`config.mk`:
```
export PLATFORM = ihp-sg13g2
export DESIGN_NAME = spindle_scheduler
export DESIGN_NICKNAME = d
export VERILOG_FILES = /design/src/rtl/spindle_scheduler.sv
export SDC_FILE = /design/constraint.sdc
export NUM_CORES = 1
export LEC_CHECK = 0
export BUFFER_PORTS_ARGS = -buffer_cell sg13g2_buf_4
export CORE_AREA = 22 22 85 88
export CTS_CLUSTER_DIAMETER = 50
export DETAILED_ROUTE_END_ITERATION = 8
export DIE_AREA = 0 0 107 110
export SLEW_MARGIN = 40
export SYNTH_ARGS = -nofsm -noshare
export SYNTH_HDL_FRONTEND = slang
export SYNTH_SLANG_ARGS = --single-unit
```
`constraint.sdc`:
```
create_clock -name clk -period 1.1 [get_ports clk]
set_input_delay 0.11 -clock clk [delete_from_list [all_inputs] [get_ports clk]]
set_output_delay 0.11 -clock clk [all_outputs]
set_load 0.02 [all_outputs]
```
`src/rtl/spindle_scheduler.sv`:
```
// spindle_scheduler: time-multiplexes one spindle core over N_SPINDLE muscles x 3 fibers per tick.
// Optional watchdog abort in WAIT is built when SPINDLE_WATCHDOG_EN is defined.
module spindle_scheduler #(
    parameter int N_SPINDLE = 4,
    parameter int IDX_W     = 2,
    parameter int TIMEOUT   = 64
) (
    input  logic             clk,
    input  logic             reset,
    input  logic             tick,
    input  logic             enable,
    output logic             core_start,
    output logic [1:0]       core_fiber,
    output logic [IDX_W-1:0] core_idx,
    input  logic             core_done,
    output logic             st_wr_en,
    output logic             out_wr_en,
    output logic             busy,
    output logic             step_done,
    output logic             overrun,
    output logic             timeout_err,
    input  logic             flag_clr
);
    typedef enum logic [2:0] {IDLE, ISSUE, WAIT, COMMIT, DONE} state_t;
    state_t state, state_n;
    logic [IDX_W-1:0] idx_n;
    logic [1:0] fib_n;
    logic abort, last_fib, last_idx;
    if (N_SPINDLE < 1 || IDX_W < 1 || TIMEOUT < 1) begin : g_param_check
        $error("spindle_scheduler: invalid parameters");
    end
    assign last_fib = core_fiber == 2'd2;
    assign last_idx = core_idx == IDX_W'(N_SPINDLE - 1);
`ifdef SPINDLE_WATCHDOG_EN
    localparam int CW = $clog2(TIMEOUT + 1);
    logic [CW-1:0] wd_cnt;
    always_ff @(posedge clk or posedge reset) begin
        if (reset) wd_cnt <= '0;
        else       wd_cnt <= (state != WAIT) ? '0 : wd_cnt + 1'b1;
    end
    assign abort = state == WAIT && !core_done && wd_cnt == CW'(TIMEOUT - 1);
    always_ff @(posedge clk or posedge reset) begin
        if (reset) timeout_err <= 1'b0;
        else       timeout_err <= abort | (timeout_err & ~flag_clr);
    end
`else
    assign abort = 1'b0;
    assign timeout_err = 1'b0;
`endif
    always_comb begin
        state_n = state;
        idx_n = core_idx;
        fib_n = core_fiber;
        case (state)
            IDLE:    state_n = (tick && enable) ? ISSUE : IDLE;
            ISSUE:   state_n = WAIT;
            WAIT:    state_n = abort ? IDLE : core_done ? COMMIT : WAIT;
            COMMIT: begin
                state_n = (last_fib && last_idx) ? DONE : ISSUE;
                fib_n = last_fib ? 2'd0 : core_fiber + 2'd1;
                idx_n = (last_fib && !last_idx) ? core_idx + 1'b1 : core_idx;
            end
            default: state_n = IDLE;
        endcase
        // index/fiber are zero whenever the FSM rests in IDLE
        if (state_n == IDLE) begin
            idx_n = '0;
            fib_n = '0;
        end
    end
    always_ff @(posedge clk or posedge reset) begin
        if (reset) begin
            state      <= IDLE;
            core_idx   <= '0;
            core_fiber <= '0;
            core_start <= 1'b0;
            st_wr_en   <= 1'b0;
            out_wr_en  <= 1'b0;
            busy       <= 1'b0;
            step_done  <= 1'b0;
            overrun    <= 1'b0;
        end else begin
            state      <= state_n;
            core_idx   <= idx_n;
            core_fiber <= fib_n;
            core_start <= state_n == ISSUE;
            st_wr_en   <= state_n == COMMIT;
            out_wr_en  <= state_n == COMMIT && fib_n == 2'd2;
            busy       <= state_n != IDLE;
            step_done  <= state_n == DONE;
            overrun    <= (tick && state != IDLE) | (overrun & ~flag_clr);
        end
    end
endmodule
```
==> results of run 1 <==
-- worst max-delay path by stage --
stage | start | endpoint | slack [ns] | cells past startpoint
3_5_place_dp | state[1]$_DFF_PP0_ | core_idx[0]$_DFFE_PP0P_ | 0.25 | 3
6_report | state[2]$_DFF_PP0_ | core_idx[0]$_DFFE_PP0P_ | 0.22 | 3
3_3_place_gp | state[0]$_DFF_PP0_ | core_idx[0]$_DFFE_PP0P_ | 0.27 | 3
2_1_floorplan | state[2]$_DFF_PP0_ | core_idx[0]$_DFFE_PP0P_ | 0.28 | 3
4_1_cts | state[2]$_DFF_PP0_ | core_idx[0]$_DFFE_PP0P_ | 0.23 | 3
5_1_grt | state[0]$_DFF_PP0_ | core_idx[0]$_DFFE_PP0P_ | 0.15 | 3
-- Yosys cell counts, drive strengths merged --
cell type / n
a21o: 3
a21oi: 3
a22oi: 1
and2: 4
and3: 2
buf: 1
dfrbpq: 12
inv: 4
nand2: 3
nand2b: 2
nand3b: 1
nor2: 3
nor2b: 3
nor3: 4
o21ai: 3
or4: 1
tielo: 1
xnor2: 1
-- where the power goes --
group          switching (mW)  total [mW]  internal, mW
Combinational           0.188       0.378         0.190
Sequential             0.0689       0.836         0.767
Clock                  0.0838       0.139        0.0546
Total                   0.341        1.35          1.01
-- registers in the layout (all words and copies together) (netlist names) --
name,count
out_wr_en,1
busy,1
state,3
core_start,1
overrun,1
st_wr_en,1
core_idx,2
core_fiber,2
-- layout make-up --
| cell class | instances | area, um2 | area share (%) |
|---|---|---|---|
| Clock buffer | 3 | 27.22 | 2.262 |
| Timing Repair Buffer | 16 | 226.8 | 18.85 |
| Sequential cell | 12 | 587.9 | 48.87 |
| Inverter | 4 | 21.77 | 1.810 |
| Tie cell | 1 | 7.258 | 0.6033 |
| Multi-Input combinational cell | 34 | 332.0 | 27.60 |
-- per-layer routing --
layer	track usage (%)	routed length (um)	vias up
Metal5	0	0	-
Metal3	3.694	794	6
Metal2	4.739	802	166
Metal1	-	-	219
Metal4	0	28	0
-- cells by family after synthesis --
group | synth area share, %
buffers and inverters | 3.036
AOI/OAI and AO/OA | 10.81
xor gates and xnor gates | 1.518
DFF | 61.48
other | 0.7590
and+or+nand+nor | 22.39
-- worst register-to-register path, stage delays in order, from the launching register on --
cell and delay, ns:
dfrbpq_1 0.25, nand3b_1 0.23, or4_1 0.21, and3_1 0.09
-- stage by stage --
step / hold WS [ns] / instance area, um2
finish: 0.1160 / 1203
global route: 0.1261 / 1203
CTS: 0.1172 / 1203
detailed placement: 0.2891 / 1176
global placement: 0.2845 / 1176
floorplan: 0.2201 / 956.2
==> metrics.cfg, run 1 <==
[worst_setup_path]
crit_chain=nand3b_1, or4_1, and3_1
r2r_setup_slack_ns=0.22
path_class=reg -> reg
r2r_start=state[2]$_DFF_PP0_
required_ns=1.15
r2r_end=core_idx[0]$_DFFE_PP0P_
crit_fanout=8
cp-start-kind=flip-flop
cpLargestDelayFamily=simple AND/OR/NAND/NOR gates
r2r_cells=3
arrival_ns=0.94
worst_path_largest_cell_delay_ns=0.25
crit_path_end_kind=flip-flop
crit_buf_inv=0
cp_slowest_cell=dfrbpq_1

[sta]
report.final.slew_viol_count=0
layout_setup_ws_ns=0.2191
period_needed_ns=0.8809
finalSetupViolCount=0
hold_violations=0
timing.final.crit_share_pct=80.08
fmax_mhz=1135
tns_ns=0
rsz0062_at_grt=no
drv_fanout=0
finClkSkew_ns=0.005604
tightest_slew_ns=0.2312
relSlewSlack_pct=90.78

[logic_synthesis]
avgSynthCellArea_um2=18.39
synth_fp_nets=58
netlist.area_leader.share_pct=61.48
synth_cell_type_count=18
synth_area_um2=956.2
synthCells=52
ys_seq_area_share_pct=61.48
yosysTopAreaCell=dfrbpq_1
ys_top_cells_by_area=dfrbpq_1 (61%), a21o_1 (4.0%), and2_1 (3.8%)
ys_ff_latch=12
yosys_warnings=1

[layout]
nFillCells=281
nNetsFinal=78
final_common_cell=buf_4
final_cell_mix=buf_4 (15), dfrbpq_1 (12)
stdcell_count=70
layout-drive-gt1-share_pct=27.14
num_antenna_cells=0
utilization_pct=29.77
area_delta_synth_final_pct=25.81

[clock_network]
root_buffer=buf_2
clk_path_buf_depth=2
post-cts-setup-buffer-count=0
clk_latency_ns=0.16
clkTransAtPathRegs_ns=0.07
cts_hold_buffers=0
cts_tree=built
clkSinkCount=12
htree_levels=1
cts_resized=0
numCtsBuffers=3

[power_and_ir_drop]
peakVddDrop_mv=2.546
p_leak_nw=181.2
power_mw=1.353
power_density_nw_per_um2=1125

[job]
maxCapViolCount=0

[min_path]
worstHoldEndpoint=overrun$_DFF_PP0_
hold_class=in -> reg
hp-start=tick
whs_path_depth=3

[die]
die_h_um=110
core_area_um2=4041
floorplan.initialDensity_pct=23.66
pin_count=17
num_tap_cells=0
placementRows=17
die_area_um2=11770
die_w_um=107

[placement]
port_buffers=15
finalWeightedCongestion=0.4736
pre_cts_slack_ns=0.2458
hpwlAfterDp_um=1313
dp_cells=67

[global_route]
grt_start_max_net_pins=9
track_usage_pct=2.085
overflow=0
grt_pass1_wl_um=2635
antenna_found_initial=0
grt_pass1_vias=413

[drt]
drt_wl_total_um=1625
post_drt_wl_per_cell_um=23.21
vias=391
drc=0
firstDrtPassIters=3
via_per_inst=5.586
drt_iter0_markers=41
antenna_left=0

[outcome]
status=complete, no violations

Power figures use the tool's default switching activity.
==> run 2, diff against run 1 <==
==> constraint.sdc (replaced) <==
create_clock -name clk -period 0.8 [get_ports clk]
set_input_delay 0.08 -clock clk [delete_from_list [all_inputs] [get_ports clk]]
set_output_delay 0.08 -clock clk [all_outputs]
set_load 0.02 [all_outputs]
==> run 2 against run 1 <==
  * First-iteration DRC count down 24%
  * Core utilization is 3.4 points higher
  * Final area increased by 11%
  * Sequential power grew 33%
  * Die area stayed put
  * Via count is 11% higher
  * Final cell count is 13% higher
  * Sequential share of layout area decreased by 4.7 points
  * Worst hold slack worse by 0.032 ns
  * Clock skew shrank 0.0018 ns
  * Register-to-register slack worse by 0.17 ns
  * Non-clock buffer count rose by 8
  * Largest cell class unchanged
  * Highest routed layer unchanged
==> metrics.cfg, run 2 (synthesis gave the netlist of run 1 again) <==
[outcome]
status=complete, no violations

[sta]
timing.final.crit_share_pct=93.64  ; +14 points
hold_violations=0  ; unchanged
finalSetupViolCount=0  ; unchanged
drv_fanout=0  ; unchanged
fmax_mhz=1335  ; +18%
relSlewSlack_pct=94.54  ; +3.8 points
finClkSkew_ns=0.003823  ; -0.001781 ns
report.final.slew_viol_count=0  ; unchanged
period_needed_ns=0.7492  ; -0.1318 ns
tightest_slew_ns=0.1370  ; -0.09417 ns

[layout]
utilization_pct=33.14  ; +3.4 points
stdcell_count=79  ; +13%
final_common_cell=buf_4
top_register=state
fin_area_um2=1339  ; +11%
reg_top3=state (3), core_fiber (2), core_idx (2)
final_cell_mix=buf_4 (17), dfrbpq_1 (10), buf_2 (5)
nNetsFinal=86  ; +10%
largest_reg_flops=3  ; unchanged
area_delta_synth_final_pct=40.04
num_antenna_cells=0  ; unchanged
layout-drive-gt1-share_pct=37.97  ; +11 points
nFillCells=270  ; -3.9%

[drt]
drt_iter0_markers=31  ; -24%
via_per_inst=5.506  ; -1.4%
post_drt_wl_per_cell_um=22.96  ; -1.1%
antenna_left=0  ; unchanged
firstDrtPassIters=4  ; +1
wl_metal2_um=965  ; +20%
vias=435  ; +11%
drc=0  ; unchanged
drt_wl_total_um=1814  ; +12%
top_layer=Metal4
wl_metal4_um=50  ; +79%
wl_metal3_um=798  ; +0.50%

[worst_setup_path]
cp-start-kind=flip-flop
cpLargestDelayFamily=flip-flops
crit_buf_inv=2  ; +2
path_depth=5  ; +2
cp_common_cell=buf_8
path_class=reg -> reg
crit_path_end_kind=flip-flop
cp_slowest_cell=dfrbpq_2
r2r_cells=5  ; +2
crit_fanout=4  ; -4
required_ns=0.84  ; -0.31 ns
worst_path_largest_cell_delay_ns=0.21  ; -0.04 ns
arrival_ns=0.79  ; -0.15 ns
crit_chain=buf_8, buf_8, and2_2, o21ai_1, a21oi_1

[die]
num_tap_cells=0  ; unchanged
die_h_um=110  ; unchanged
core_area_um2=4041  ; unchanged
pin_count=17  ; unchanged
placementRows=17  ; unchanged
die_area_um2=11770  ; unchanged
die_w_um=107  ; unchanged
floorplan.initialDensity_pct=23.66  ; unchanged

[placement]
hpwlAfterDp_um=1450  ; +10%
dpl_cell_area_um2=1236  ; +5.1%
port_buffers=15  ; unchanged
dp_cells=74  ; +10%
finalWeightedCongestion=0.4749  ; +0.27%

[min_path]
whs_path_depth=3  ; unchanged
hold_class=in -> reg

[clock_network]
clkSinkCount=12  ; unchanged
numCtsBuffers=3  ; unchanged
clkTransAtPathRegs_ns=0.06  ; about the same
cts_tree=built
root_buffer=buf_2
clk_latency_ns=0.17  ; about the same
cts_hold_buffers=0  ; unchanged
htree_levels=1  ; unchanged
clk_path_buf_depth=2  ; unchanged

[global_route]
antenna_found_initial=0  ; unchanged
track_usage_pct=2.309  ; +0.22 points
overflow=0  ; unchanged
grt_pass1_wl_um=2772  ; +5.2%
grt_start_max_net_pins=9  ; unchanged
grt_pass1_vias=436  ; +5.6%

[power_and_ir_drop]
peakVddDrop_mv=9.525  ; +270%
p_leak_nw=176.8  ; -2.4%
power_density_nw_per_um2=1562  ; +39%

[job]
maxCapViolCount=0  ; unchanged

run 2: cell count changes in the layout (fill, tap and decap cells not counted), moves of 2 or more:
cell      previous run  this run
buf_1                0         4
dfrbpq_1            12        10
dfrbpq_2             0         2
buf_4               15        17
buf_8                0         2
run 2: routing by layer:
metal,vias up,track usage (%)
Metal4,0,0
Metal2,182,5.596
Metal1,242,-
Metal5,-,0
Metal3,11,3.822
run 2: final timing paths:
path / start / slack, ns / to
worst min register to register: overrun$_DFF_PP0_ / 0.30 / overrun$_DFF_PP0_
worst max-delay path: state[1]$_DFF_PP0_ / 0.05 / state[0]$_DFF_PP0_
max in group asynchronous: reset / 0.43 / core_start$_DFF_PP0_
worst min-delay path: tick / 0.08 / overrun$_DFF_PP0_
worst max register to register: state[1]$_DFF_PP0_ / 0.05 / state[0]$_DFF_PP0_
min in group asynchronous: reset / 0.20 / core_idx[0]$_DFFE_PP0P_
run 2: area by class of cell:
type | instances | area [um2] | share of cell area [%]
multi-input cells | 34 | 350.2 | 26.15
inverters | 4 | 21.77 | 1.626
tie cells | 1 | 7.258 | 0.5420
flip-flops and latches | 12 | 591.5 | 44.17
repair buffers | 24 | 333.9 | 24.93
clock buffers | 4 | 34.47 | 2.575
run 2: repair_timing:
action	4_1_cts	5_1_grt
setup endpoints to repair	4	6
setup buffers	0	1
gates resized for setup	3	7
pin swaps	0	1
cloned	0	0
run 2: report_power, final:
group / switching [mW] / internal [mW] / total, mW
sequential: 0.0547 / 1.06 / 1.11
clock: 0.123 / 0.0890 / 0.212
combinational: 0.349 / 0.417 / 0.766
total: 0.526 / 1.56 / 2.09
run 2: worst reg2reg max path, stage by stage (launching register included):
cell      delay (ns)
dfrbpq_2        0.21
buf_8           0.08
buf_8           0.07
and2_2          0.10
o21ai_1         0.07
a21oi_1         0.10
run 2: stage by stage:
stage                     hold WS, ns   TNS [ns]  setup slack, ns  power, mW
after floorplan                0.1901          0          0.02651      1.455
after global placement         0.2667          0          0.01319      1.742
after detailed placement       0.2690    -0.1609         -0.04684      1.761
after CTS                     0.08697          0          0.01934      1.985
after global routing          0.08820  -0.004972        -0.004972      2.210
final                         0.08445          0          0.05084      2.091
==> run 3, diff against run 2 <==
--- a/config.mk
+++ b/config.mk
@@ -10,6 +10,7 @@
 export CTS_CLUSTER_DIAMETER = 50
 export DETAILED_ROUTE_END_ITERATION = 8
 export DIE_AREA = 0 0 107 110
+export RECOVER_POWER = 25
 export SLEW_MARGIN = 40
 export SYNTH_ARGS = -nofsm -noshare
 export SYNTH_HDL_FRONTEND = slang
==> run 3 against run 2 <==
  * Highest routed layer unchanged
  * Largest cell class unchanged
  * Die area unchanged
  * Flip-flop and latch count is the same
  * Global-route usage unchanged
  * Sequential share of layout area grew 0.24 points
  * Clock power about the same
  * Sequential power about the same
  * Critical path type unchanged
  * Fmax is 0.20% higher
  * Worst hold slack better by 0.0025 ns
  * Setup slack gained 0.0015 ns
  * First-iteration DRC count stayed put
==> metrics.cfg, run 3 (synthesis gave the netlist of run 1 again) <==
[worst_setup_path]
cp_common_cell=buf_8
crit_chain=buf_8, buf_8, and2_2, o21ai_1, a21oi_1
cp_slowest_cell=dfrbpq_2
crit_path_end_kind=flip-flop
arrival_ns=0.79  ; about the same
crit_buf_inv=2  ; unchanged
cp-start-kind=flip-flop
crit_fanout=4  ; unchanged
required_ns=0.84  ; about the same
crit_path_start=state[1]$_DFF_PP0_
cpLargestDelayFamily=flip-flops
worst_path_largest_cell_delay_ns=0.21  ; about the same
path_class=reg -> reg
r2r_start=state[1]$_DFF_PP0_

[global_route]
antenna_found_initial=0  ; unchanged
globalRoutemetal2Util_pct=5.596  ; unchanged
top_usage_layer=Metal2
grt_pass1_wl_um=2772  ; unchanged
grt_start_max_net_pins=9  ; unchanged
metal3_usage_pct=3.822  ; unchanged
overflow=0  ; unchanged
grt_pass1_vias=436  ; unchanged
track_usage_pct=2.309  ; unchanged
grt_use_metal4_pct=0  ; unchanged

[layout]
final_common_cell=buf_4
final_cell_mix=buf_4 (15), dfrbpq_1 (10), buf_2 (5), buf_1 (5), inv_1 (4)
stdcell_count=79  ; unchanged
nNetsFinal=86  ; unchanged
largest_reg_flops=3  ; unchanged
num_antenna_cells=0  ; unchanged
top_register=state
utilization_pct=32.96  ; -0.18 points
reg_top3=state (3), core_fiber (2), core_idx (2)
area_delta_synth_final_pct=39.28
fin_area_um2=1332  ; -0.54%
nFillCells=271  ; +0.37%
layout-drive-gt1-share_pct=35.44  ; -2.5 points

[die]
floorplan.initialDensity_pct=23.66  ; unchanged
num_tap_cells=0  ; unchanged
die_h_um=110  ; unchanged
core_area_um2=4041  ; unchanged
die_area_um2=11770  ; unchanged
pin_count=17  ; unchanged
die_w_um=107  ; unchanged
placementRows=17  ; unchanged

[sta]
period_needed_ns=0.7477  ; -0.001503 ns
hold_violations=0  ; unchanged
relSlewSlack_pct=91.03  ; -3.5 points
finalSetupViolCount=0  ; unchanged
report.final.slew_viol_count=0  ; unchanged
fmax_mhz=1338  ; +0.20%
hold_ws_ns=0.08697  ; +0.002522 ns
finClkSkew_ns=0.005039  ; +0.001216 ns
tightest_slew_ns=0.2249  ; +0.08791 ns
layout_setup_ws_ns=0.05234  ; +0.001503 ns
timing.final.crit_share_pct=93.46  ; -0.19 points
tns_ns=0  ; unchanged
drv_fanout=0  ; unchanged

[clock_network]
numCtsBuffers=3  ; unchanged
clk_latency_ns=0.17  ; about the same
htree_levels=1  ; unchanged
clkSinkCount=12  ; unchanged
root_buffer=buf_2
clk_path_buf_depth=2  ; unchanged
clkTransAtPathRegs_ns=0.06  ; about the same
cts_hold_buffers=0  ; unchanged
cts_tree=built

[placement]
port_buffers=15  ; unchanged
hpwlAfterDp_um=1450  ; unchanged
pre_cts_slack_ns=-0.04684  ; unchanged
finalWeightedCongestion=0.4749  ; unchanged
dpl_cell_area_um2=1236  ; unchanged
dp_cells=74  ; unchanged

[power_and_ir_drop]
p_leak_nw=176.8  ; about the same
p_int_mw=1.563  ; -0.13%
comb_power_share_pct=36.7  ; about the same
switchingPower_mw=0.5281  ; +0.38%
clkPwrFrac_pct=10.0  ; about the same
sw_frac_of_total_pct=25.25  ; +0.095 points
p_seq_share_pct=53.3  ; about the same
power_density_nw_per_um2=1570  ; +0.54%
power_mw=2.091  ; about the same
peakVddDrop_mv=9.522  ; about the same

[drt]
vias=434  ; -0.23%
post_drt_wl_per_cell_um=23.04  ; +0.33%
drc=0  ; unchanged
drt_iter0_markers=31  ; unchanged
via_per_inst=5.494  ; -0.23%
antenna_left=0  ; unchanged
drt_wl_total_um=1820  ; +0.33%
firstDrtPassIters=3  ; -1

[job]
maxCapViolCount=0  ; unchanged

[outcome]
status=complete, no violations

[min_path]
hold_class=in -> reg
hp-start=tick

==> run 3: tightest hold or removal path: stages <==
cell     delay [ns]
buf_4          0.06
inv_1          0.03
o21ai_1        0.05
==> run 3: final timing paths <==
kind                                            to  slack [ns]  cells after the start
min reg2reg                      overrun$_DFF_PP0_        0.30                      2
max                             state[0]$_DFF_PP0_        0.05                      5
max reg2reg                     state[0]$_DFF_PP0_        0.05                      5
max in group asynchronous     core_start$_DFF_PP0_        0.17                      3
min                              overrun$_DFF_PP0_        0.09                      3
min in group asynchronous  core_idx[0]$_DFFE_PP0P_        0.33                      2
==> run 3: area by class of cell <==
cell class                 instances  area, um2  area share [%]
clock buffer                       4      34.47           2.589
timing repair buffer              24      326.6           24.52
inverter                           4      21.77           1.635
sequential                        12      591.5           44.41
tie                                1      7.258          0.5450
multi-input combinational         34      350.2           26.29
==> run 3: routing by layer <==
metal / vias to the layer above / routed length [um]
Metal2: 184 / 995
Metal3: 8 / 799
Metal1: 242 / -
Metal5: - / 0
Metal4: 0 / 26
==> run 3: power groups by stage <==
stage               Sequential (mW)  Clock [mW]  Combinational (mW)
CTS                            1.10       0.217               0.666
detailed placement             1.12           0               0.643
global placement               1.12           0               0.626
finish                         1.11       0.210               0.767
global route                   1.12       0.240               0.843
floorplan                      1.22           0               0.238
==> run 3: repair_timing <==
action	in CTS	in global routing
setup buffers	0	1
endpoints found under the hold margin	0	0
endpoints found under the setup margin	4	6
resized for setup	3	7
pin swaps	0	1
